[src/rtl/booth_radix4_mul_if.sv]
// Handshake and result bundle between the NTT controller and the radix-4 Booth multiplier.
// The multiplier connects through the slave modport, the controller through the master modport.
interface booth_radix4_mul_if #(
    parameter int WIDTH = 16
);
    logic                   start;
    logic [WIDTH-1:0]       a;
    logic [WIDTH-1:0]       b;
    logic                   busy;
    logic                   done;
    logic [2*WIDTH-1:0]     product;
    logic [2:0]             booth_sel;

    modport master (
        output start, a, b,
        input  busy, done, product, booth_sel
    );

    modport slave (
        input  start, a, b,
        output busy, done, product, booth_sel
    );
endinterface

[src/rtl/booth_radix4_mul.sv]
// Sequential signed radix-4 Booth multiplier: two multiplier bits retired per cycle,
// WIDTH/2 accumulate cycles per product, result held until the next completion.
//
// state | meaning
// IDLE  | waiting for start
// RUN   | one Booth digit accumulated per cycle
// DONE  | one-cycle completion pulse; start here chains straight into RUN
module booth_radix4_mul #(
    parameter int WIDTH = 16
) (
    input  logic              clk,
    input  logic              rst_n,
    booth_radix4_mul_if.slave bus
);
    localparam int PW    = 2 * WIDTH;
    localparam int CNT_W = (WIDTH / 2 > 1) ? $clog2(WIDTH / 2) : 1;
    localparam logic [CNT_W-1:0] LAST = CNT_W'(WIDTH / 2 - 1);
    localparam logic [PW-1:0]    ONE  = PW'(1);

    typedef enum logic [1:0] {IDLE, RUN, DONE} state_t;

    state_t             state;
    logic [PW-1:0]      mcand;
    logic [PW-1:0]      acc;
    logic [PW-1:0]      pp;
    logic [PW-1:0]      acc_sum;
    logic [PW-1:0]      mcand_x2;
    logic [WIDTH:0]     mplier;
    logic [CNT_W-1:0]   cnt;
    logic [2:0]         sel;
    logic               busy_q;
    logic               done_q;
    logic [PW-1:0]      product_q;

    assign sel      = mplier[2:0];
    assign mcand_x2 = mcand << 1;
    assign acc_sum  = acc + pp;

    always_comb begin
        pp = '0;
        case (sel)
            3'b001, 3'b010: pp = mcand;
            3'b011:         pp = mcand_x2;
            3'b100:         pp = ~mcand_x2 + ONE;
            3'b101, 3'b110: pp = ~mcand + ONE;
            default:        pp = '0;
        endcase
    end

    always_ff @(posedge clk or negedge rst_n) begin
        if (!rst_n) begin
            state     <= IDLE;
            busy_q    <= 1'b0;
            done_q    <= 1'b0;
            product_q <= '0;
            mcand     <= '0;
            mplier    <= '0;
            acc       <= '0;
            cnt       <= '0;
        end else begin
            case (state)
                IDLE, DONE: begin
                    done_q <= 1'b0;
                    if (bus.start) begin
                        mcand  <= {{WIDTH{bus.a[WIDTH-1]}}, bus.a};
                        mplier <= {bus.b, 1'b0};
                        acc    <= '0;
                        cnt    <= '0;
                        busy_q <= 1'b1;
                        state  <= RUN;
                    end else begin
                        busy_q <= 1'b0;
                        state  <= IDLE;
                    end
                end
                RUN: begin
                    acc    <= acc_sum;
                    mcand  <= mcand << 2;
                    mplier <= {{2{mplier[WIDTH]}}, mplier[WIDTH:2]};
                    cnt    <= cnt + CNT_W'(1);
                    // The last digit's sum bypasses acc so done and product line up.
                    if (cnt == LAST) begin
                        product_q <= acc_sum;
                        busy_q    <= 1'b0;
                        done_q    <= 1'b1;
                        state     <= DONE;
                    end
                end
                default: begin
                    busy_q <= 1'b0;
                    done_q <= 1'b0;
                    state  <= IDLE;
                end
            endcase
        end
    end

    assign bus.busy      = busy_q;
    assign bus.done      = done_q;
    assign bus.product   = product_q;
    assign bus.booth_sel = (state == RUN) ? sel : 3'b000;
endmodule

[src/flat_wrapper.sv]
// flat-port wrapper written by rule: the top's interface ports become plain ports
module booth_radix4_mul_flat 
#(
    parameter int WIDTH = 16
)
  (clk, rst_n, bus_start, bus_a, bus_b, bus_busy, bus_done, bus_product, bus_booth_sel);
  booth_radix4_mul_if #(.WIDTH(WIDTH)) bus_i ();
  input  logic clk;
  input  logic rst_n;
  input wire logic [$bits(bus_i.start)-1:0] bus_start;
  input wire logic [$bits(bus_i.a)-1:0] bus_a;
  input wire logic [$bits(bus_i.b)-1:0] bus_b;
  output wire logic [$bits(bus_i.busy)-1:0] bus_busy;
  output wire logic [$bits(bus_i.done)-1:0] bus_done;
  output wire logic [$bits(bus_i.product)-1:0] bus_product;
  output wire logic [$bits(bus_i.booth_sel)-1:0] bus_booth_sel;
  assign bus_i.start = bus_start;
  assign bus_i.a = bus_a;
  assign bus_i.b = bus_b;
  assign bus_busy = bus_i.busy;
  assign bus_done = bus_i.done;
  assign bus_product = bus_i.product;
  assign bus_booth_sel = bus_i.booth_sel;
  booth_radix4_mul #(.WIDTH(WIDTH)) u_core (.clk(clk), .rst_n(rst_n), .bus(bus_i));
endmodule
[config.mk]
export PLATFORM = ihp-sg13g2
export DESIGN_NAME = booth_radix4_mul_flat
export DESIGN_NICKNAME = d
export VERILOG_FILES = /design/src/rtl/booth_radix4_mul_if.sv /design/src/rtl/booth_radix4_mul.sv /design/src/flat_wrapper.sv
export SDC_FILE = /design/constraint.sdc
export NUM_CORES = 1
export LEC_CHECK = 0
export ABC_AREA = 1
export BUFFER_PORTS_ARGS = -buffer_cell sg13g2_buf_4
export CORE_UTILIZATION = 60
export CTS_CLUSTER_SIZE = 4
export DETAILED_ROUTE_END_ITERATION = 12
export GPL_ROUTABILITY_DRIVEN = 0
export PLACE_DENSITY = 0.86
export SLEW_MARGIN = 20
export SYNTH_ARGS = -nofsm -noshare
export SYNTH_HDL_FRONTEND = slang
export SYNTH_SLANG_ARGS = --single-unit
export TNS_END_PERCENT = 100
[constraint.sdc]
create_clock -name clk -period 4.3 [get_ports clk]
set_clock_uncertainty 0.15 [all_clocks]
set_input_delay 0 -clock clk [delete_from_list [all_inputs] [get_ports clk]]
set_output_delay 0 -clock clk [all_outputs]
set_load 0.03 [all_outputs]
==> results of run 1 <==
## cell usage after synthesis, types with 12 or more instances
library cell / number
nand2b_1: 12
nand3_1: 39
nand2_2: 14
nor2_2: 15
a22oi_1: 19
dfrbpq_1: 118
buf_8: 13
nor2_1: 32
nor3_1: 28
buf_1: 35
nand2_1: 237
o21ai_1: 80
or2_1: 17
xor2_1: 23
inv_2: 12
xnor2_1: 39
a21oi_1: 15
a221oi_1: 36
inv_1: 86
## state kept, by name, indices dropped and copies added, names as in the netlist
signal              count
u_core.acc             32
u_core.cnt              3
u_core.bus.product     32
u_core.mplier          17
u_core.mcand           32
u_core.state            2
## routing by layer
layer | routed length, µm | global-route usage | share of wire | vias to the layer above
Metal5 | 42 | 0 | 0.0015 | -
Metal3 | 10400 | 0.146 | 0.36 | 379
Metal2 | 15700 | 0.334 | 0.55 | 3238
Metal1 | - | - | - | 3502
Metal4 | 2650 | 0.0110 | 0.092 | 2
## per-stage QoR
| stage | std cells | setup WS, ns | util | hold slack, ns | area, µm² |
|---|---|---|---|---|---|
| floorplan | 921 | 1.01 | - | -0.0530 | 13100 |
| global placement | 1012 | 0.700 | 0.665 | 0.0170 | 14100 |
| detailed placement | 1012 | 0.549 | 0.665 | 0.0297 | 14100 |
| CTS | 1114 | 0.420 | 0.772 | 0.0326 | 16300 |
| global route | 1116 | 0.0132 | 0.773 | 0.0643 | 16400 |
| finish | 1116 | 0.328 | 0.773 | 0.0702 | 16400 |
## cell type report
cell class,count,area (µm²),area share
clock inverters,10,54.4,0.00333
multi-input cells,652,6190,0.378
clock buffers,49,1500,0.0920
inverters,98,555,0.0339
flip-flops and latches,118,5780,0.353
repair buffers,189,2280,0.139
## repair_timing
item                                    4_1_cts  5_1_grt
hold endpoints to repair                     68        0
endpoints found under the setup margin        0        3
hold buffers                                 43        0
setup buffers                                 0        2
## kinds of logic (layout without fill, tap and decap cells)
family,count (synthesis),in the layout,synth area share
AOI/OAI and AO/OA,158,158,0.129
xor gates and xnor gates,62,62,0.0685
muxes,8,8,0.0110
and+or+nand+nor,424,424,0.262
buffers and inverters,151,346,0.0892
DFF,118,118,0.440
## worst min path at each step
stage	slack (ns)	start	to	cells past startpoint
floorplan	-0.05	rst_n	u_core.acc[0]$_DFFE_PN0P_	0
CTS	0.03	bus_b[14]	u_core.mplier[15]$_DFFE_PN0P_	4
global route	0.06	rst_n	u_core.bus.product[11]$_DFFE_PN0P_	2
finish	0.07	rst_n	u_core.bus.product[6]$_DFFE_PN0P_	2
global placement	0.02	bus_a[0]	u_core.mcand[0]$_DFFE_PN0P_	3
detailed placement	0.03	bus_b[14]	u_core.mplier[15]$_DFFE_PN0P_	3
## critical path, delay by kind of cell, from the launching register on
family | cells | cell delay, ns
flip-flops | 1 | 0.24
AO/OA/AOI/OAI | 2 | 0.13
XOR/XNOR | 2 | 0.28
AND/OR/NAND/NOR | 29 | 2.73
buffers and inverters | 7 | 0.30
==> reports/results.ini, run 1 <==
[sta]
final_hold_viol_count = 0
period_share = 0.924
drv_fanout = 1
finalCriticalPeriod_ns = 3.97
finalSetupViolCount = 0
tightestPinTransition_ns = 0.349
slew_violations = 0
rsz0062_at_grt = false
max_freq_mhz = 252
maxSlewHeadroom = 0.861
setup_tns_ns = 0

[critical_path]
critical_path_class = flip-flop to flip-flop
crit_slowest_cell = dfrbpq_1
endpoint = u_core.acc[31]$_DFFE_PN0P_
cp-startpoint = u_core.mcand[1]$_DFFE_PN0P_
slowest_delay_ns = 0.24
r2r_start = u_core.mcand[1]$_DFFE_PN0P_
cp-start-kind = flip-flop
crit_fanout = 5
cp.arrival_ns = 4.06
crit_required_ns = 4.39
timing.rr.end = u_core.acc[31]$_DFFE_PN0P_
crit_path_frequent_cell = nor2_2
r2r_setup_slack_ns = 0.33
rr_worst_depth = 40
endpoint_kind = flip-flop

[finish]
nets = 1143
n_fill_cell = 839
syn2layout_area_growth_pct = 24.5
layout_commonest_cell = nand2_1
drive_gt1_frac = 0.146
layout_common_cells = nand2_1, dfrbpq_1, inv_1
n_antenna_cell = 0

[route]
dr.pass1.iters = 4
dr.first_iter.drc_count = 573
drc = 0
wl_per_cell_um = 25.8
via_per_inst = 6.38
vias = 7121
postRouteAntennaNets = 0
wl_um = 28800

[synth]
yosys.area.top_type = dfrbpq_1
synthTopCellsByArea = dfrbpq_1, nand2_1, o21ai_1
syn_nets = 956
synth-warning-count = 1
ys.flop_type = dfrbpq_1
synth_area_mm2 = 0.0131
synth_top_cell_area_share = 0.440
synthDistinctLibCells = 28
synth-seq-cells = 118
synth.avg_cell_area_um2 = 14.3
synthCells = 921
yosysSeqAreaShare = 0.440

[die]
dieHeight_um = 183
core_area_mm2 = 0.0212
core.rowCount = 38
ios = 72
n_tap_cell = 0
die_w_um = 183
start_util = 0.621
dieArea_mm2 = 0.0335

[global_route]
grt_max_degree = 17
track_usage = 0.117
grt_overflow = 0
antenna_found_initial = 0
grt_pass1_wl_um = 45500
grt_pass1_vias = 6800

[clock_network]
cts-resized-gates = 0
htreeDepth = 5
cts_tree = done
clock_sinks = 118
clock_path_buffers = 3
root_buffer = buf_8
clk_pin_slew_ns = 0.03
insertion_delay_ns = 0.37
cts_buffers = 49

[worst_hold_path]
hold_path.class = primary input to asynchronous set/reset pin

[outcome]
status = complete, but fails checks
violations = fanout limit

[placement]
dp_hpwl_um = 18900
io_buffers = 71

[run]
cap_violations = 0

Power of run 1 is left out: the tool's default activity adds up to more than one toggle a clock period on the data nets, which glitch-free logic cannot reach.
==> run 2, diff against run 1 <==
--- a/config.mk
+++ b/config.mk
@@ -5,13 +5,12 @@
 export SDC_FILE = /design/constraint.sdc
 export NUM_CORES = 1
 export LEC_CHECK = 0
-export ABC_AREA = 1
 export BUFFER_PORTS_ARGS = -buffer_cell sg13g2_buf_4
-export CORE_UTILIZATION = 60
+export CORE_UTILIZATION = 62
 export CTS_CLUSTER_SIZE = 4
 export DETAILED_ROUTE_END_ITERATION = 12
 export GPL_ROUTABILITY_DRIVEN = 0
-export PLACE_DENSITY = 0.86
+export PLACE_DENSITY = 0.87
 export SLEW_MARGIN = 20
 export SYNTH_ARGS = -nofsm -noshare
 export SYNTH_HDL_FRONTEND = slang
==> run 2 against run 1 <==
The run still ends with fanout limit unresolved. Synthesized cell count is 33% higher. Design area is 16% higher. First-iteration DRC count is 38% higher. Register-to-register slack better by 0.25 ns. Critical path type unchanged.
==> reports/results.ini, run 2 <==
[outcome]
status = complete, but fails checks
violations = fanout limit

[synth]
synth-seq-cells = 118  ; unchanged
synthTopCellsByArea = dfrbpq_1, o21ai_1, nand2_1
synthXorXnorAreaFrac = 0.0505  ; -0.0180
synth_mux_area_frac = 0.00903  ; -0.00202
synth_top_cell_area_share = 0.359  ; -0.0806
yosysSeqAreaShare = 0.359  ; -0.0806
synth_comb_area_leader = simple AND/OR/NAND/NOR gates
syn_nets = 1262  ; +32%
synth_area_mm2 = 0.0161  ; +22%
synthDistinctLibCells = 35  ; +25%
synth-warning-count = 1  ; unchanged
yosys-top-cells-count = o21ai_1, nand2_1, dfrbpq_1, buf_1, nor2_1
synth.avg_cell_area_um2 = 13.1  ; -8.1%
ys.flop_type = dfrbpq_1
synthCells = 1227  ; +33%
yosys.area_share.simple = 0.244  ; -0.0179
yosys.area.top_type = dfrbpq_1
synth_most_common_cell = o21ai_1
synth_compound_area_frac = 0.240  ; +0.111

[critical_path]
crit_required_ns = 4.38  ; about the same
slowest_delay_ns = 0.34  ; +0.10 ns
crit_fanout = 8  ; +3
critical_path_class = flip-flop to flip-flop
cp_cell_sequence = buf_1 -> nand3b_1 -> or2_1 -> and3_1 -> a221oi_1 -> or2_1 -> a21oi_1 -> a21o_1 -> o21ai_1 -> nand4_1 -> buf_1 -> a221oi_1 -> or4_1 -> nand4_1 -> nand3_1 -> o21ai_1 -> xnor2_1 -> mux2_1 -> o21ai_1
cp.arrival_ns = 3.80  ; -0.26 ns
path_depth = 19  ; -53%
rr_worst_depth = 19  ; -53%
path_buf_inv = 2  ; -5
endpoint_kind = flip-flop
crit_path_frequent_cell = o21ai_1
cp-start-kind = flip-flop
crit_slowest_cell = nand3b_1
crit_family = simple AND/OR/NAND/NOR gates

[global_route]
grt_max_degree = 17  ; unchanged
grt.busiest_layer = Metal2
grt_overflow = 0  ; unchanged
grt.metal4_usage = 0.00518  ; -0.00583
use_metal2 = 0.290  ; -0.0438
track_usage = 0.117  ; +0.000335
grt.metal3_usage = 0.186  ; +0.0392
grt_pass1_wl_um = 54300  ; +19%
antenna_found_initial = 0  ; unchanged
grt_pass1_vias = 8812  ; +30%

[route]
dr.first_iter.drc_count = 791  ; +38%
vias = 9277  ; +30%
wl_per_cell_um = 24.7  ; -4.2%
via_per_inst = 6.75  ; +5.8%
drc = 0  ; unchanged
dr.pass1.iters = 5  ; +1
wl_um = 34000  ; +18%
postRouteAntennaNets = 0  ; unchanged

[clock_network]
clk_pin_slew_ns = 0.03  ; about the same
htreeDepth = 5  ; unchanged
cts-resized-gates = 0  ; unchanged
clock_sinks = 118  ; unchanged
root_buffer = buf_8
clock_path_buffers = 3  ; unchanged
insertion_delay_ns = 0.38  ; about the same
cts_tree = done
cts_buffers = 49  ; unchanged

[sta]
maxSlewHeadroom = 0.768  ; -0.0928
period_share = 0.866  ; -0.0579
max_freq_mhz = 269  ; +6.7%
setup_tns_ns = 0  ; unchanged
finalSetupViolCount = 0  ; unchanged
whs_ns = 0.0692  ; -0.000902 ns
rsz0062_at_grt = false
drv_fanout = 1  ; unchanged
tightestPinTransition_ns = 0.581  ; +0.233 ns
final_hold_viol_count = 0  ; unchanged
slew_violations = 0  ; unchanged
finalCriticalPeriod_ns = 3.72  ; -0.249 ns

[worst_hold_path]
hold_path.class = primary input to asynchronous set/reset pin

[die]
core_area_mm2 = 0.0255  ; +21%
start_util = 0.630  ; +0.00930
ios = 72  ; unchanged
n_tap_cell = 0  ; unchanged
dieArea_mm2 = 0.0384  ; +15%
die_w_um = 196  ; +7.2%
core.rowCount = 42  ; +11%
dieHeight_um = 196  ; +7.2%

[finish]
multiInputGateArea_mm2 = 0.00874  ; +41%
register_area_mm2 = 0.00578  ; unchanged
nets = 1401  ; +23%
drive_gt1_frac = 0.0946  ; -0.0514
n_antenna_cell = 0  ; unchanged
layout_common_cells = o21ai_1, nand2_1, buf_1
n_fill_cell = 1090  ; +30%
syn2layout_area_growth_pct = 18.0
layout_commonest_cell = o21ai_1

[run]
cap_violations = 0  ; unchanged

[power_and_ir_drop]
powerDensity_mw_per_mm2 = 385
leakagePower_nw = 567
peakVddDrop_mv = 15.3

[placement]
dp_hpwl_um = 23900  ; +26%
io_buffers = 71  ; unchanged

-- run 2: cell types whose count changed after synthesis, sizes merged, moves of 25 or more --
cell   before  now
buf        53  140
nor2b      11   37
a21o        8   33
nand2     251  135
nor2       47   92
inv        98   72
o21ai      80  202
a21oi      15   85
-- run 2: repair_timing --
item                                   4_1_cts  5_1_grt
hold buffers                                36        0
setup buffers                                0        0
endpoints found under the hold margin       62        0
-- run 2: layer usage --
layer,wire (µm),share of wire
Metal5,62,0.0018
Metal4,2450,0.072
Metal3,15200,0.45
Metal2,16300,0.48
-- run 2: cell type report --
cell class,count,share of cell area
Clock inverter,10,0.00287
Multi-Input combinational cell,897,0.461
Sequential cell,118,0.305
Clock buffer,49,0.0793
Timing Repair Buffer,228,0.132
Inverter,72,0.0208
-- run 2: path summary, 6_finish.rpt --
check | slack (ns) | from | to
max | 0.58 | u_core.mplier[1]$_DFFE_PN0P_ | u_core.acc[30]$_DFFE_PN0P_
min | 0.07 | rst_n | u_core.mcand[25]$_DFFE_PN0P_
max reg2reg | 0.58 | u_core.mplier[1]$_DFFE_PN0P_ | u_core.acc[30]$_DFFE_PN0P_
min reg2reg | 0.13 | u_core.bus.product[4]$_DFFE_PN0P_ | u_core.bus.product[4]$_DFFE_PN0P_
max in group asynchronous | 2.93 | rst_n | u_core.acc[12]$_DFFE_PN0P_
min in group clk | 0.07 | bus_a[1] | u_core.mcand[1]$_DFFE_PN0P_
-- run 2: through the flow --
stage | worst slack [ns] | utilization | power [mW] | area [µm²] | instances
final | 0.577 | 0.743 | 7.30 | 19000 | 1374
after global routing | 0.197 | 0.743 | 7.74 | 19000 | 1374
after CTS | 0.652 | 0.743 | 7.24 | 19000 | 1374
after detailed placement | 0.728 | 0.659 | 5.61 | 16800 | 1279
after global placement | 0.893 | 0.659 | 5.50 | 16800 | 1279
after floorplan | 1.41 | - | 4.93 | 16100 | 1227
-- run 2: cell families after synthesis --
kind of cell	count (synthesis)
buffers and inverters	212
muxes	8
and+or+nand+nor	450
xor gates and xnor gates	56
DFF	118
AOI/OAI and AO/OA	383
-- run 2: power by group --
group | switching (mW) | total (mW) | internal (mW)
logic | 1.99 | 3.28 | 1.30
registers | 0.306 | 2.47 | 2.16
clock network | 0.446 | 1.55 | 1.11
(Power assumes the default switching activity.)
